[config.mk]
export PLATFORM = ihp-sg13g2
export DESIGN_NAME = bcd_minmax_tracker
export DESIGN_NICKNAME = d
export VERILOG_FILES = /design/src/rtl/seg7_pkg.sv /design/src/rtl/bcd_seg8.sv /design/src/rtl/bcd_minmax_tracker.sv
export SDC_FILE = /design/constraint.sdc
export NUM_CORES = 1
export LEC_CHECK = 0
export BUFFER_PORTS_ARGS = -buffer_cell sg13g2_buf_2
export CAP_MARGIN = 10
export CORE_ASPECT_RATIO = 2
export CORE_MARGIN = 25
export CORE_UTILIZATION = 42
export CTS_CLUSTER_DIAMETER = 40
export DETAILED_ROUTE_END_ITERATION = 8
export PLACE_DENSITY = 0.69
export SYNTH_ARGS = -nofsm -noshare
export SYNTH_HDL_FRONTEND = slang
export SYNTH_SLANG_ARGS = --single-unit
export TNS_END_PERCENT = 1
[constraint.sdc]
create_clock -name clk -period 2.3 [get_ports clk]
set_input_delay 0.23 -clock clk [delete_from_list [all_inputs] [get_ports clk]]
set_output_delay 0.23 -clock clk [all_outputs]
set_load 0.02 [all_outputs]
[src/rtl/seg7_pkg.sv]
// ============================================================================
//  Module   : seg7_pkg
//  Purpose  : Seven-segment constants and mode encoding for the BCD tracker.
//  Revision : 1.0  initial release
// ============================================================================
`default_nettype none

package seg7_pkg;

    // Active-low patterns, bit0..6 = segments a..g, bit7 = dp (kept dark)
    localparam logic [7:0] SEG_BLANK = 8'hFF;
    localparam logic [7:0] SEG_DIGIT [10] = '{
        8'hC0, 8'hF9, 8'hA4, 8'hB0, 8'h99,
        8'h92, 8'h82, 8'hF8, 8'h80, 8'h90
    };

    typedef enum logic {
        MODE_MAX = 1'b0,
        MODE_MIN = 1'b1
    } mode_e;

endpackage : seg7_pkg

`default_nettype wire

[src/rtl/bcd_seg8.sv]
// ============================================================================
//  Module   : bcd_seg8
//  Purpose  : One BCD digit to 8-bit active-low segment pattern; non-BCD blanks.
//  Revision : 1.0  initial release
// ============================================================================
`default_nettype none

module bcd_seg8
    import seg7_pkg::*;
(
    input  logic [3:0] bcd,
    output logic [7:0] seg
);

    always_comb begin
        seg = SEG_BLANK;
        case (bcd)
            4'd0:    seg = SEG_DIGIT[0];
            4'd1:    seg = SEG_DIGIT[1];
            4'd2:    seg = SEG_DIGIT[2];
            4'd3:    seg = SEG_DIGIT[3];
            4'd4:    seg = SEG_DIGIT[4];
            4'd5:    seg = SEG_DIGIT[5];
            4'd6:    seg = SEG_DIGIT[6];
            4'd7:    seg = SEG_DIGIT[7];
            4'd8:    seg = SEG_DIGIT[8];
            4'd9:    seg = SEG_DIGIT[9];
            default: seg = SEG_BLANK;
        endcase
    end

endmodule : bcd_seg8

`default_nettype wire

[src/rtl/bcd_minmax_tracker.sv]
// ============================================================================
//  Module   : bcd_minmax_tracker
//  Purpose  : Registered BCD min/max comparator with running extreme, debounced
//             mode button and four seven-segment displays.
//  Revision : 1.0  initial release
// ============================================================================
`default_nettype none

module bcd_minmax_tracker
    import seg7_pkg::*;
#(
    parameter int DIGITS     = 1,
    parameter int DEB_CYCLES = 4
) (
    input  logic                  clk,
    input  logic                  rst_n,
    input  logic [4*DIGITS-1:0]   a,
    input  logic [4*DIGITS-1:0]   b,
    input  logic                  sample,
    input  logic                  clr,
    input  logic                  btn_n,
    output logic [8*DIGITS-1:0]   seg_a,
    output logic [8*DIGITS-1:0]   seg_b,
    output logic [8*DIGITS-1:0]   seg_r,
    output logic [8*DIGITS-1:0]   seg_x,
    output logic                  mode,
    output logic                  ext_valid,
    output logic                  err
);

    localparam int W     = 4 * DIGITS;
    localparam int CNT_W = $clog2(DEB_CYCLES + 1);

    // Packed BCD orders like unsigned binary; ties select the first operand.
    function automatic logic [W-1:0] pick(input mode_e m, input logic [W-1:0] x,
                                          input logic [W-1:0] y);
        if (m == MODE_MAX) return (x >= y) ? x : y;
        else               return (x <= y) ? x : y;
    endfunction

    logic             sync1_q, sync1_d;
    logic             sync2_q, sync2_d;
    logic             deb_q, deb_d;
    logic [CNT_W-1:0] cnt_q, cnt_d;
    logic             toggle_q, toggle_d;
    logic             armed_q, armed_d;
    logic [W-1:0]     a_q, a_d;
    logic [W-1:0]     b_q, b_d;
    logic [W-1:0]     ext_q, ext_d;
    mode_e            mode_q, mode_d;
    logic             ext_valid_q, ext_valid_d;
    logic             err_q, err_d;

    logic             in_ok;
    logic [W-1:0]     pair_in;
    logic [W-1:0]     pair_q;
    logic [8*DIGITS-1:0] seg_x_raw;

    // Syncs reset to the "pressed" level and presses only count once the
    // released level has been seen, so a button held through reset is ignored.
    always_comb begin
        sync1_d  = btn_n;
        sync2_d  = sync1_q;
        armed_d  = armed_q | sync2_q;
        deb_d    = deb_q;
        cnt_d    = '0;
        toggle_d = 1'b0;
        if (sync2_q != deb_q) begin
            if (cnt_q == CNT_W'(DEB_CYCLES - 1)) begin
                deb_d    = sync2_q;
                toggle_d = armed_q & ~sync2_q;
            end else begin
                cnt_d = cnt_q + CNT_W'(1);
            end
        end
    end

    always_comb begin
        in_ok = 1'b1;
        for (int i = 0; i < DIGITS; i++) begin
            if (a[4*i +: 4] > 4'd9 || b[4*i +: 4] > 4'd9) in_ok = 1'b0;
        end
    end

    assign pair_in = pick(mode_q, a, b);
    assign pair_q  = pick(mode_q, a_q, b_q);

    always_comb begin
        a_d         = a_q;
        b_d         = b_q;
        ext_d       = ext_q;
        mode_d      = mode_q;
        ext_valid_d = ext_valid_q;
        err_d       = err_q;
        if (sample && in_ok) begin
            a_d = a;
            b_d = b;
        end
        if (clr) begin
            ext_valid_d = 1'b0;
            err_d       = 1'b0;
        end else if (toggle_q) begin
            mode_d      = (mode_q == MODE_MAX) ? MODE_MIN : MODE_MAX;
            ext_valid_d = 1'b0;
            if (sample && !in_ok) err_d = 1'b1;
        end else if (sample) begin
            if (!in_ok) begin
                err_d = 1'b1;
            end else if (!ext_valid_q) begin
                ext_d       = pair_in;
                ext_valid_d = 1'b1;
            end else begin
                ext_d = pick(mode_q, ext_q, pair_in);
            end
        end
    end

    always_ff @(posedge clk or negedge rst_n) begin
        if (!rst_n) begin
            sync1_q     <= 1'b0;
            sync2_q     <= 1'b0;
            deb_q       <= 1'b1;
            cnt_q       <= '0;
            toggle_q    <= 1'b0;
            armed_q     <= 1'b0;
            a_q         <= '0;
            b_q         <= '0;
            ext_q       <= '0;
            mode_q      <= MODE_MAX;
            ext_valid_q <= 1'b0;
            err_q       <= 1'b0;
        end else begin
            sync1_q     <= sync1_d;
            sync2_q     <= sync2_d;
            deb_q       <= deb_d;
            cnt_q       <= cnt_d;
            toggle_q    <= toggle_d;
            armed_q     <= armed_d;
            a_q         <= a_d;
            b_q         <= b_d;
            ext_q       <= ext_d;
            mode_q      <= mode_d;
            ext_valid_q <= ext_valid_d;
            err_q       <= err_d;
        end
    end

    for (genvar d = 0; d < DIGITS; d++) begin : g_digit
        bcd_seg8 u_seg_a (.bcd(a_q[4*d +: 4]),    .seg(seg_a[8*d +: 8]));
        bcd_seg8 u_seg_b (.bcd(b_q[4*d +: 4]),    .seg(seg_b[8*d +: 8]));
        bcd_seg8 u_seg_r (.bcd(pair_q[4*d +: 4]), .seg(seg_r[8*d +: 8]));
        bcd_seg8 u_seg_x (.bcd(ext_q[4*d +: 4]),  .seg(seg_x_raw[8*d +: 8]));
    end

    assign seg_x     = ext_valid_q ? seg_x_raw : {DIGITS{SEG_BLANK}};
    assign mode      = mode_q;
    assign ext_valid = ext_valid_q;
    assign err       = err_q;

endmodule : bcd_minmax_tracker

`default_nettype wire

Yosys cells after proc, flatten, opt, wreduce, memory -nomap -nowiden
Memories as Yosys holds them, arrays and structs flattened. Cells that the tools add are included.

Register bits: 23. Memories: 4. Output and inout bits: 35. Memory bits (read-only): 448.

Reduce and logical (&&, ||, !) cells: 10. Bitwise logic cells: 6. Eq/ne operators: 6. $add $sub $neg: 1. Order comparisons: 8. Mux-type cells: 26.

Memories: (no name shown) (depth 16, width 7, read ports 1, clocked after memory_dff 0, write ports 0, RTL line bcd_seg8.sv:17) `case (bcd)`; (no name shown) (depth 16, width 7, read ports 1, clocked after memory_dff 0, write ports 0, RTL line bcd_seg8.sv:17); (no name shown) (depth 16, width 7, read ports 1, clocked after memory_dff 0, write ports 0, RTL line bcd_seg8.sv:17); (no name shown) (depth 16, width 7, read ports 1, clocked after memory_dff 0, write ports 0, RTL line bcd_seg8.sv:17).

Operator list (number): two-way mux 4 bit (10); two-way mux 1 bit (13); greater-or-equal comparator 4 bit (3); <= comparator 4 bit (3); != test 3 bit (second input constant) (3); greater-than comparator 4 bit (second input constant) (2); two-way mux 8 bit (1); two-way mux 3 bit (2); AND reduction 2 bit (3); AND reduction 6 bit (1); nonzero test 3 bit (2); inverter 1 bit (4); adder 3 x 1 -> 3 bit (second input constant) (1); == test 3 x 2 -> 1 bit (second input constant) (1); != test 3 x 2 -> 1 bit (second input constant) (1); AND reduction 3 bit (1); logical AND 1 bit (2); AND 1 bit (1); logical OR 1 bit (1); != test 1 bit (1); OR 1 bit (1).

Longest topological paths before layout
Gate-level depths: netlist (run 1).

Word-level depth: 7. Mapped depth: 10. Depth with buffers taken out: 9.

Hierarchy
Synthesis (run 1) repeated with hierarchy kept, for this count alone.

Cell total of the unflattened synthesis: 293. Area, all modules: 3750.0 um^2.

Modules (own cells, without submodules): bcd_minmax_tracker (cells an instance 182, seq. area each 1126.7 um^2, instances 1, area an instance 2741.5 um^2); bcd_seg8 at g_digit[0].u_seg_a ... (cells an instance 28, seq. area each 0.0 um^2, instances 2, area an instance 263.0 um^2); bcd_seg8 at g_digit[0].u_seg_x (cells an instance 28, seq. area each 0.0 um^2, instances 1, area an instance 252.1 um^2); bcd_seg8 at g_digit[0].u_seg_r (cells an instance 27, seq. area each 0.0 um^2, instances 1, area an instance 230.4 um^2).

Worst setup path after synthesis (run 1)
OpenSTA, ideal clock, no wires.

Kind: input to register. From: input port b[3]. To: register ext_q[1]. Stages on the path: 10. Slack: 0.554 ns. Data arrival time: 1.623 ns. Required time: 2.178 ns. Cell sequence: nor2b_2 a221oi_1 a22oi_1 buf_4 xor2_1 mux2_2 mux2_1 a21oi_1 a221oi_1 mux2_1.

Cells in the longest elaborated chain, start to end: 6.

Ends and longest elaborated chain: start: declaration (RTL line bcd_minmax_tracker.sv:18) `input logic [4*DIGITS-1:0] b,`; greater-or-equal comparator 4 bit or <= comparator 4 bit (tied branches) (RTL line bcd_minmax_tracker.sv:37, bcd_minmax_tracker.sv:38); two-way mux 4 bit (on tied branches) (RTL line bcd_minmax_tracker.sv:37, bcd_minmax_tracker.sv:38); two-way mux 4 bit (RTL line bcd_minmax_tracker.sv:37) `if (m == MODE_MAX) return (x >= y) ? x : y;`; <= comparator 4 bit, or another cell as far along (RTL line bcd_minmax_tracker.sv:38) `else return (x <= y) ? x : y;`; != test 3 bit (no source line) or two-way mux 4 bit (tied branches); AND reduction 6 bit (no source line) or two-way mux 4 bit (tied branches); end signal: assignment (RTL line bcd_minmax_tracker.sv:141) `ext_q <= ext_d;`; end: declaration (RTL line bcd_minmax_tracker.sv:49) `logic [W-1:0] ext_q, ext_d;`.

Several ways; a longest one is shown, not always the timed one. The select of a mux whose other input is x is not followed. A chain may end at the register's enable or synchronous reset.

Worst setup path in the final report (run 1)
From: register b_q[2]. To: output port seg_r[3].

Cells in the longest elaborated chain, start to end: 4.

Ends and longest elaborated chain: start: declaration (RTL line bcd_minmax_tracker.sv:48) `logic [W-1:0] b_q, b_d;`; start signal: assignment (RTL line bcd_minmax_tracker.sv:127) `b_q <= '0;`; start signal: assignment (RTL line bcd_minmax_tracker.sv:140) `b_q <= b_d;`; greater-or-equal comparator 4 bit or <= comparator 4 bit (tied branches) (RTL line bcd_minmax_tracker.sv:37, bcd_minmax_tracker.sv:38); two-way mux 4 bit (on tied branches) (RTL line bcd_minmax_tracker.sv:37, bcd_minmax_tracker.sv:38); two-way mux 4 bit * (RTL line bcd_minmax_tracker.sv:37); memory (16 x 7 bit) *; end: declaration (RTL line bcd_minmax_tracker.sv:24) `output logic [8*DIGITS-1:0] seg_r,`.

Every way passes the cells marked *; elsewhere a longest branch is shown, timed or not.

==> results of run 1 <==
[cell type report]
class,instances,area share [%]
multi-input combinational,245,56.14
clock buffer,5,1.677
timing repair buffer,68,13.21
sequential,23,26.04
clock inverter,1,0.1258
inverter,17,2.138
tie,4,0.6709
[final timing paths]
kind,start,end,slack [ns],cells after the start
min,btn_n,sync1_q,0.13,1
max in group asynchronous,rst_n,ext_q[0],1.57,3
max,b_q[2],seg_r[3],0.20,10
max reg2reg,mode,ext_q[1],0.40,9
min in group asynchronous,rst_n,sync1_q,0.20,1
min reg2reg,sync1_q,sync2_q,0.20,0
[metal layers]
| metal | global-route usage (%) | routed length [um] | vias up |
|---|---|---|---|
| Metal2 | 17.17 | 5101 | 985 |
| Metal5 | 0 | 0 | - |
| Metal1 | - | - | 1193 |
| Metal4 | 0 | 427 | 0 |
| Metal3 | 6.067 | 2950 | 68 |
[where the power goes]
| part | internal [W] | switching [W] |
|---|---|---|
| Combinational | 0.000485 | 0.000667 |
| Sequential | 0.000662 | 0.0000661 |
| Clock | 0.0000814 | 0.0000816 |
| Total | 0.00123 | 0.000814 |
[placed cells by master, fill, tap and decap left out, types with 8 or more instances in the layout]
cell type,synthesis,routed
a21o_1,8,8
and2_1,11,11
a21oi_1,27,27
mux2_1,15,15
inv_1,17,18
o21ai_1,40,40
nand2b_1,15,15
dfrbpq_1,23,23
nor2_1,23,22
buf_1,19,25
nand2_1,36,36
nor2b_1,13,13
a22oi_1,10,10
buf_2,0,43
or2_1,10,10
a221oi_1,12,12
[registers in the layout, indices dropped and copies added, names as in the netlist, 3 cells and up]
signal / cells
b_q: 4
cnt_q: 3
a_q: 4
ext_q: 4
[cells by family (layout without fill, tap and decap cells)]
logic type	after synthesis	after routing	share of synthesized area, %
other	1	4	0.1893
and+or+nand+nor	125	125	27.12
buffers and inverters	39	91	7.147
xor gates and xnor gates	7	7	2.651
muxes	16	16	7.620
DFF	23	23	29.39
AOI/OAI and AO/OA	97	97	25.88
[through the flow]
step	std cells	hold slack [ns]	utilization, %
floorplan	311	0.1836	-
global placement	357	0.1867	48.10
detailed placement	357	0.1917	48.10
CTS	363	0.1153	48.98
global route	363	0.1022	49.02
finish	363	0.1257	49.02
[worst reg2reg max path, delay by kind of cell, from the launching register on]
family	cells	stage delay (ns)
AOI/OAI and AO/OA	4	0.82
muxes	2	0.35
and+or+nand+nor	3	0.38
DFF	1	0.24
[timing repair]
| item | 4_1_cts | 5_1_grt |
|---|---|---|
| resized for setup | 0 | 1 |
| hold endpoints to repair | 0 | 0 |
| setup endpoints to repair | 0 | 5 |
| setup buffers | 0 | 0 |
==> impl_metrics.py, run 1 <==
metrics = {
    "clocking": {
        "htreeDepth": 2,
        "cts-root-buf": "buf_4",
        "path_clk_slew_ns": 0.04,
        "clk_latency_ns": 0.19,
        "cts_num_sinks": 23,
        "cts_tree": "done",
        "clockBufferDepth": 2,
        "hold_buffers": 0,
        "cts_buffers": 5,
    },
    "sta": {
        "tightest_slew_ns": 0.3778,
        "setup_viol": 0,
        "setup_tns_ns": 0,
        "fin_skew_ns": 0.002995,
        "period_minus_slack_ns": 2.102,
        "max_freq_mhz": 475.7,
        "rsz0062_at_grt": "false",
        "min_period_over_period_pct": 91.40,
        "drv_fanout": 0,
        "setup_ws_ns": 0.1977,
        "relSlewSlack_pct": 84.93,
        "drv_slew": 0,
        "hold_viol_final": 0,
    },
    "power": {
        "ir_drop_mv": 6.558,
        "finalPower_w": 0.002043,
        "leakage_nw": 287.8,
        "power_density_nw_per_um2": 472.0,
    },
    "synth": {
        "avgSynthCellArea_um2": 12.45,
        "synth_top_area_cell": "dfrbpq_1",
        "synth_area_leaders": "dfrbpq_1 (29%), o21ai_1 (9.5%), mux2_1 (7.1%)",
        "synthFlopType": "dfrbpq_1",
        "ys_ff_latch": 23,
        "synth_common_cells": "o21ai_1 (40), nand2_1 (36), a21oi_1 (27)",
        "synth.most_common_cell": "o21ai_1",
        "synth_seq_area_share_pct": 29.39,
        "synth_cell_type_count": 26,
        "synth-warning-count": 1,
        "synth_top_area_share_pct": 29.39,
        "syn_inst": 308,
        "synth_area_um2": 3834,
    },
    "route": {
        "postRouteAntennaNets": 0,
        "vias": 2246,
        "viasPerCell": 6.187,
        "avgRoutedWirePerCell_um": 23.36,
        "drtPass1Iterations": 4,
        "drc": 0,
        "drt-total-wl_mm": 8.479,
        "drt_iter0_drc": 176,
    },
    "setup_path": {
        "critical_path_class": "register to primary output",
        "critPathArrivalTime_ns": 1.87,
        "critPathSlowestCell": "dfrbpq_1",
        "path_common_cell": "mux2_1",
        "setup.worst_path.start_class": "register",
        "critPathRequiredTime_ns": 2.07,
        "end_kind": "primary output",
        "critPathMaxStageDelay_ns": 0.24,
        "path_cells": "inv_1 > a221oi_1 > o21ai_1 > a21oi_1 > mux2_1 > mux2_1 > nor2_2 > or2_1 > nand3_1 > buf_2",
        "cp_max_fo": 8,
        "crit_family": "compound AO/OA/AOI/OAI gates",
        "crit_buf_inv": 2,
    },
    "global_route": {
        "grt_pass1_wl_mm": 13.26,
        "grt_max_degree": 9,
        "grt_pass1_vias": 2035,
        "antenna_found_initial": 0,
        "grt_overflow_total": 0,
        "grt_usage_pct": 5.439,
    },
    "cells_and_area": {
        "drive_above_1_share_pct": 14.05,
        "final_nets": 377,
        "syn_to_final_growth_pct": 12.87,
        "fill_cells": 596,
        "num_antenna_cells": 0,
        "regArea_um2": 1127,
        "fin_area_um2": 4327,
        "multi_input_area_um2": 2429,
    },
    "place": {
        "portBuffers": 43,
        "place_hpwl_mm": 7.150,
        "place_ws_ns": 0.09230,
        "gp_congestion": 0.4929,
        "place_area_um2": 4246,
    },
    "floorplan": {
        "core_region_area_um2": 8827,
        "start_util_pct": 43.43,
        "die_w_um": 117.6,
        "die_h_um": 185.1,
        "rows": 35,
        "pin_count": 48,
        "taps": 0,
        "dieArea_um2": 21760,
    },
    "outcome": {
        "status": "finished clean",
    },
    "job": {
        "max_cap_violations": 0,
    },
    "worst_hold_path": {
        "hold_path_class": "input pin to register",
    },
}
(Power assumes the default switching activity.)
==> run 2, diff against run 1 <==
CELL_PAD_IN_SITES_DETAIL_PLACEMENT = 1   (was unset)
CELL_PAD_IN_SITES_GLOBAL_PLACEMENT = 2   (was unset)
CORE_UTILIZATION = 34   (was 42)
PLACE_DENSITY = 0.88   (was 0.69)
==> run 2 against run 1 <==
  * Worst setup slack improved by 0.025 ns
  * Critical path depth did not move
  * Register-to-register slack got worse by 0.04 ns
  * Highest routed layer unchanged
  * Fmax rose by 1.2%
  * First-iteration DRC count rose by 4.5%
  * Non-clock buffer count rose by 1
  * Global-route usage fell by 0.25 points
  * Power rose by 5.8%
  * Final area rose by 1.1%
  * Sequential share of layout area fell by 0.29 points
  * Sequential power rose by 1%
  * Critical path type is now input pin to register
  * Critical endpoint is now ext_q[0]
==> impl_metrics.py, run 2 (synthesis gave the netlist of run 1 again) <==
metrics = {
    "power": {
        "finalPower_w": 0.002160,
        "leakage_nw": 396.0,
        "p_comb_share_pct": 53.8,
        "p_seq_share_pct": 34.2,
        "pwr-share-clk_pct": 12.0,
        "ir_drop_mv": 6.037,
        "power_density_nw_per_um2": 493.6,
        "internal_power_w": 0.001309,
        "swShare_pct": 39.37,
        "p_sw_w": 0.0008505,
    },
    "route": {
        "drt_iter0_drc": 184,
        "vias": 2240,
        "postRouteAntennaNets": 0,
        "drt-total-wl_mm": 9.485,
        "drtPass1Iterations": 4,
        "drc": 0,
        "viasPerCell": 6.154,
        "avgRoutedWirePerCell_um": 26.06,
    },
    "setup_path": {
        "setup.worst_path.start_class": "input pin",
        "r2r_cells": 9,
        "critPathSlowestCell": "a221oi_1",
        "cp_max_fo": 8,
        "critical_path_class": "input pin to register",
        "critPathMaxStageDelay_ns": 0.35,
        "critPathArrivalTime_ns": 2.10,
        "critPathRequiredTime_ns": 2.32,
        "timing.rr.end": "ext_q[0]",
        "r2r_slack_ns": 0.36,
        "path_cells": "buf_2 > nor2b_2 > a221oi_1 > a22oi_1 > xor2_1 > mux2_2 > mux2_1 > a21oi_1 > a221oi_1 > mux2_1",
        "end_kind": "register",
        "r2r-start": "mode",
    },
    "cells_and_area": {
        "num_antenna_cells": 0,
        "biggestRegsByFlops": "a_q: 4 flops, b_q: 4 flops, ext_q: 4 flops",
        "final_nets": 378,
        "multi_input_area_um2": 2426,
        "regArea_um2": 1127,
        "final_cells": 364,
        "fill_cells": 846,
        "syn_to_final_growth_pct": 14.15,
        "layout_commonest_cell": "buf_2",
        "final_core_util_pct": 39.90,
        "drive_above_1_share_pct": 13.74,
        "final_cell_mix": "buf_2 (43), o21ai_1 (40), nand2_1 (36)",
    },
    "clocking": {
        "hold_buffers": 0,
        "postCtsSetupBuffers": 0,
        "cts_buffers": 5,
        "htreeDepth": 2,
        "postCtsResizedCells": 0,
        "cts_num_sinks": 23,
        "cts_tree": "done",
        "clockBufferDepth": 2,
        "path_clk_slew_ns": 0.03,
        "clk_latency_ns": 0.14,
        "cts-root-buf": "buf_8",
    },
    "global_route": {
        "grt_usage_pct": 5.188,
        "grt_pass1_wl_mm": 14.71,
        "grt_pass1_vias": 2218,
        "grt_overflow_total": 0,
        "grt_max_degree": 9,
        "antenna_found_initial": 0,
    },
    "place": {
        "place_hpwl_mm": 8.029,
        "placed_cells": 358,
        "gp_congestion": 0.5112,
        "portBuffers": 43,
    },
    "outcome": {
        "status": "finished clean",
    },
    "sta": {
        "max_freq_mhz": 481.4,
        "relSlewSlack_pct": 84.55,
        "rsz0062_at_grt": "false",
        "setup_viol": 0,
        "tightest_slew_ns": 0.3873,
        "setup_tns_ns": 0,
        "period_minus_slack_ns": 2.077,
        "min_period_over_period_pct": 90.32,
        "drv_fanout": 0,
        "hold_viol_final": 0,
        "fin_skew_ns": 0.0009752,
        "drv_slew": 0,
    },
    "worst_hold_path": {
        "min_from": "btn_n",
        "hold_path_class": "input pin to register",
        "hold_end": "sync1_q",
        "worstHoldPathCells": 1,
    },
    "floorplan": {
        "taps": 0,
        "start_util_pct": 34.95,
        "dieArea_um2": 25040,
        "pin_count": 48,
        "die_w_um": 125.1,
        "die_h_um": 200.2,
        "rows": 39,
        "core_region_area_um2": 10970,
    },
    "job": {
        "max_cap_violations": 0,
    },
}
[run 2: per-stage QoR]
stage | setup WS [ns] | hold slack, ns | cell area, um2
floorplan | 0.5545 | 0.1836 | 3856
global placement | 0.1527 | 0.1871 | 4253
detailed placement | 0.06219 | 0.1911 | 4253
CTS | 0.2189 | 0.1699 | 4376
global route | 0.02540 | 0.1629 | 4376
finish | 0.2226 | 0.1759 | 4376
[run 2: area by class of cell]
class / count / area share [%]
clock inverters: 1 / 0.1244
inverters: 17 / 2.114
clock buffers: 5 / 2.695
repair buffers: 69 / 13.23
flip-flops and latches: 23 / 25.75
multi-input cells: 245 / 55.43
tie cells: 4 / 0.6634
[run 2: worst max path at each step]
stage,startpoint,to,cells past startpoint
after CTS,b[3],ext_q[1],10
final,b[3],ext_q[0],10
after global routing,a_q[2],seg_r[3],10
after global placement,b[3],ext_q[0],10
after floorplan,b[3],ext_q[1],10
after detailed placement,b[3],ext_q[1],10
[run 2: power groups by stage]
| stage | Clock, W | Combinational [W] | Sequential [W] |
|---|---|---|---|
| 2_1_floorplan | 0 | 0.000843 | 0.000710 |
| 3_3_place_gp | 0 | 0.00115 | 0.000741 |
| 3_5_place_dp | 0 | 0.00118 | 0.000743 |
| 4_1_cts | 0.000263 | 0.00118 | 0.000740 |
| 5_1_grt | 0.000278 | 0.00129 | 0.000752 |
| 6_report | 0.000260 | 0.00116 | 0.000738 |
[run 2: worst max-delay path, delay by kind of cell]
kind / cells / cell delay (ns)
buffers and inverters: 1 / 0.11
muxes: 3 / 0.60
and+or+nand+nor: 1 / 0.17
AOI/OAI and AO/OA: 4 / 0.80
xor gates and xnor gates: 1 / 0.20
[run 2: metal layers]
metal	wire, um	up-vias	global-route usage (%)
Metal4	118	0	0
Metal1	-	1193	-
Metal3	2995	26	5.550
Metal2	6371	1021	16.66
Metal5	0	-	0
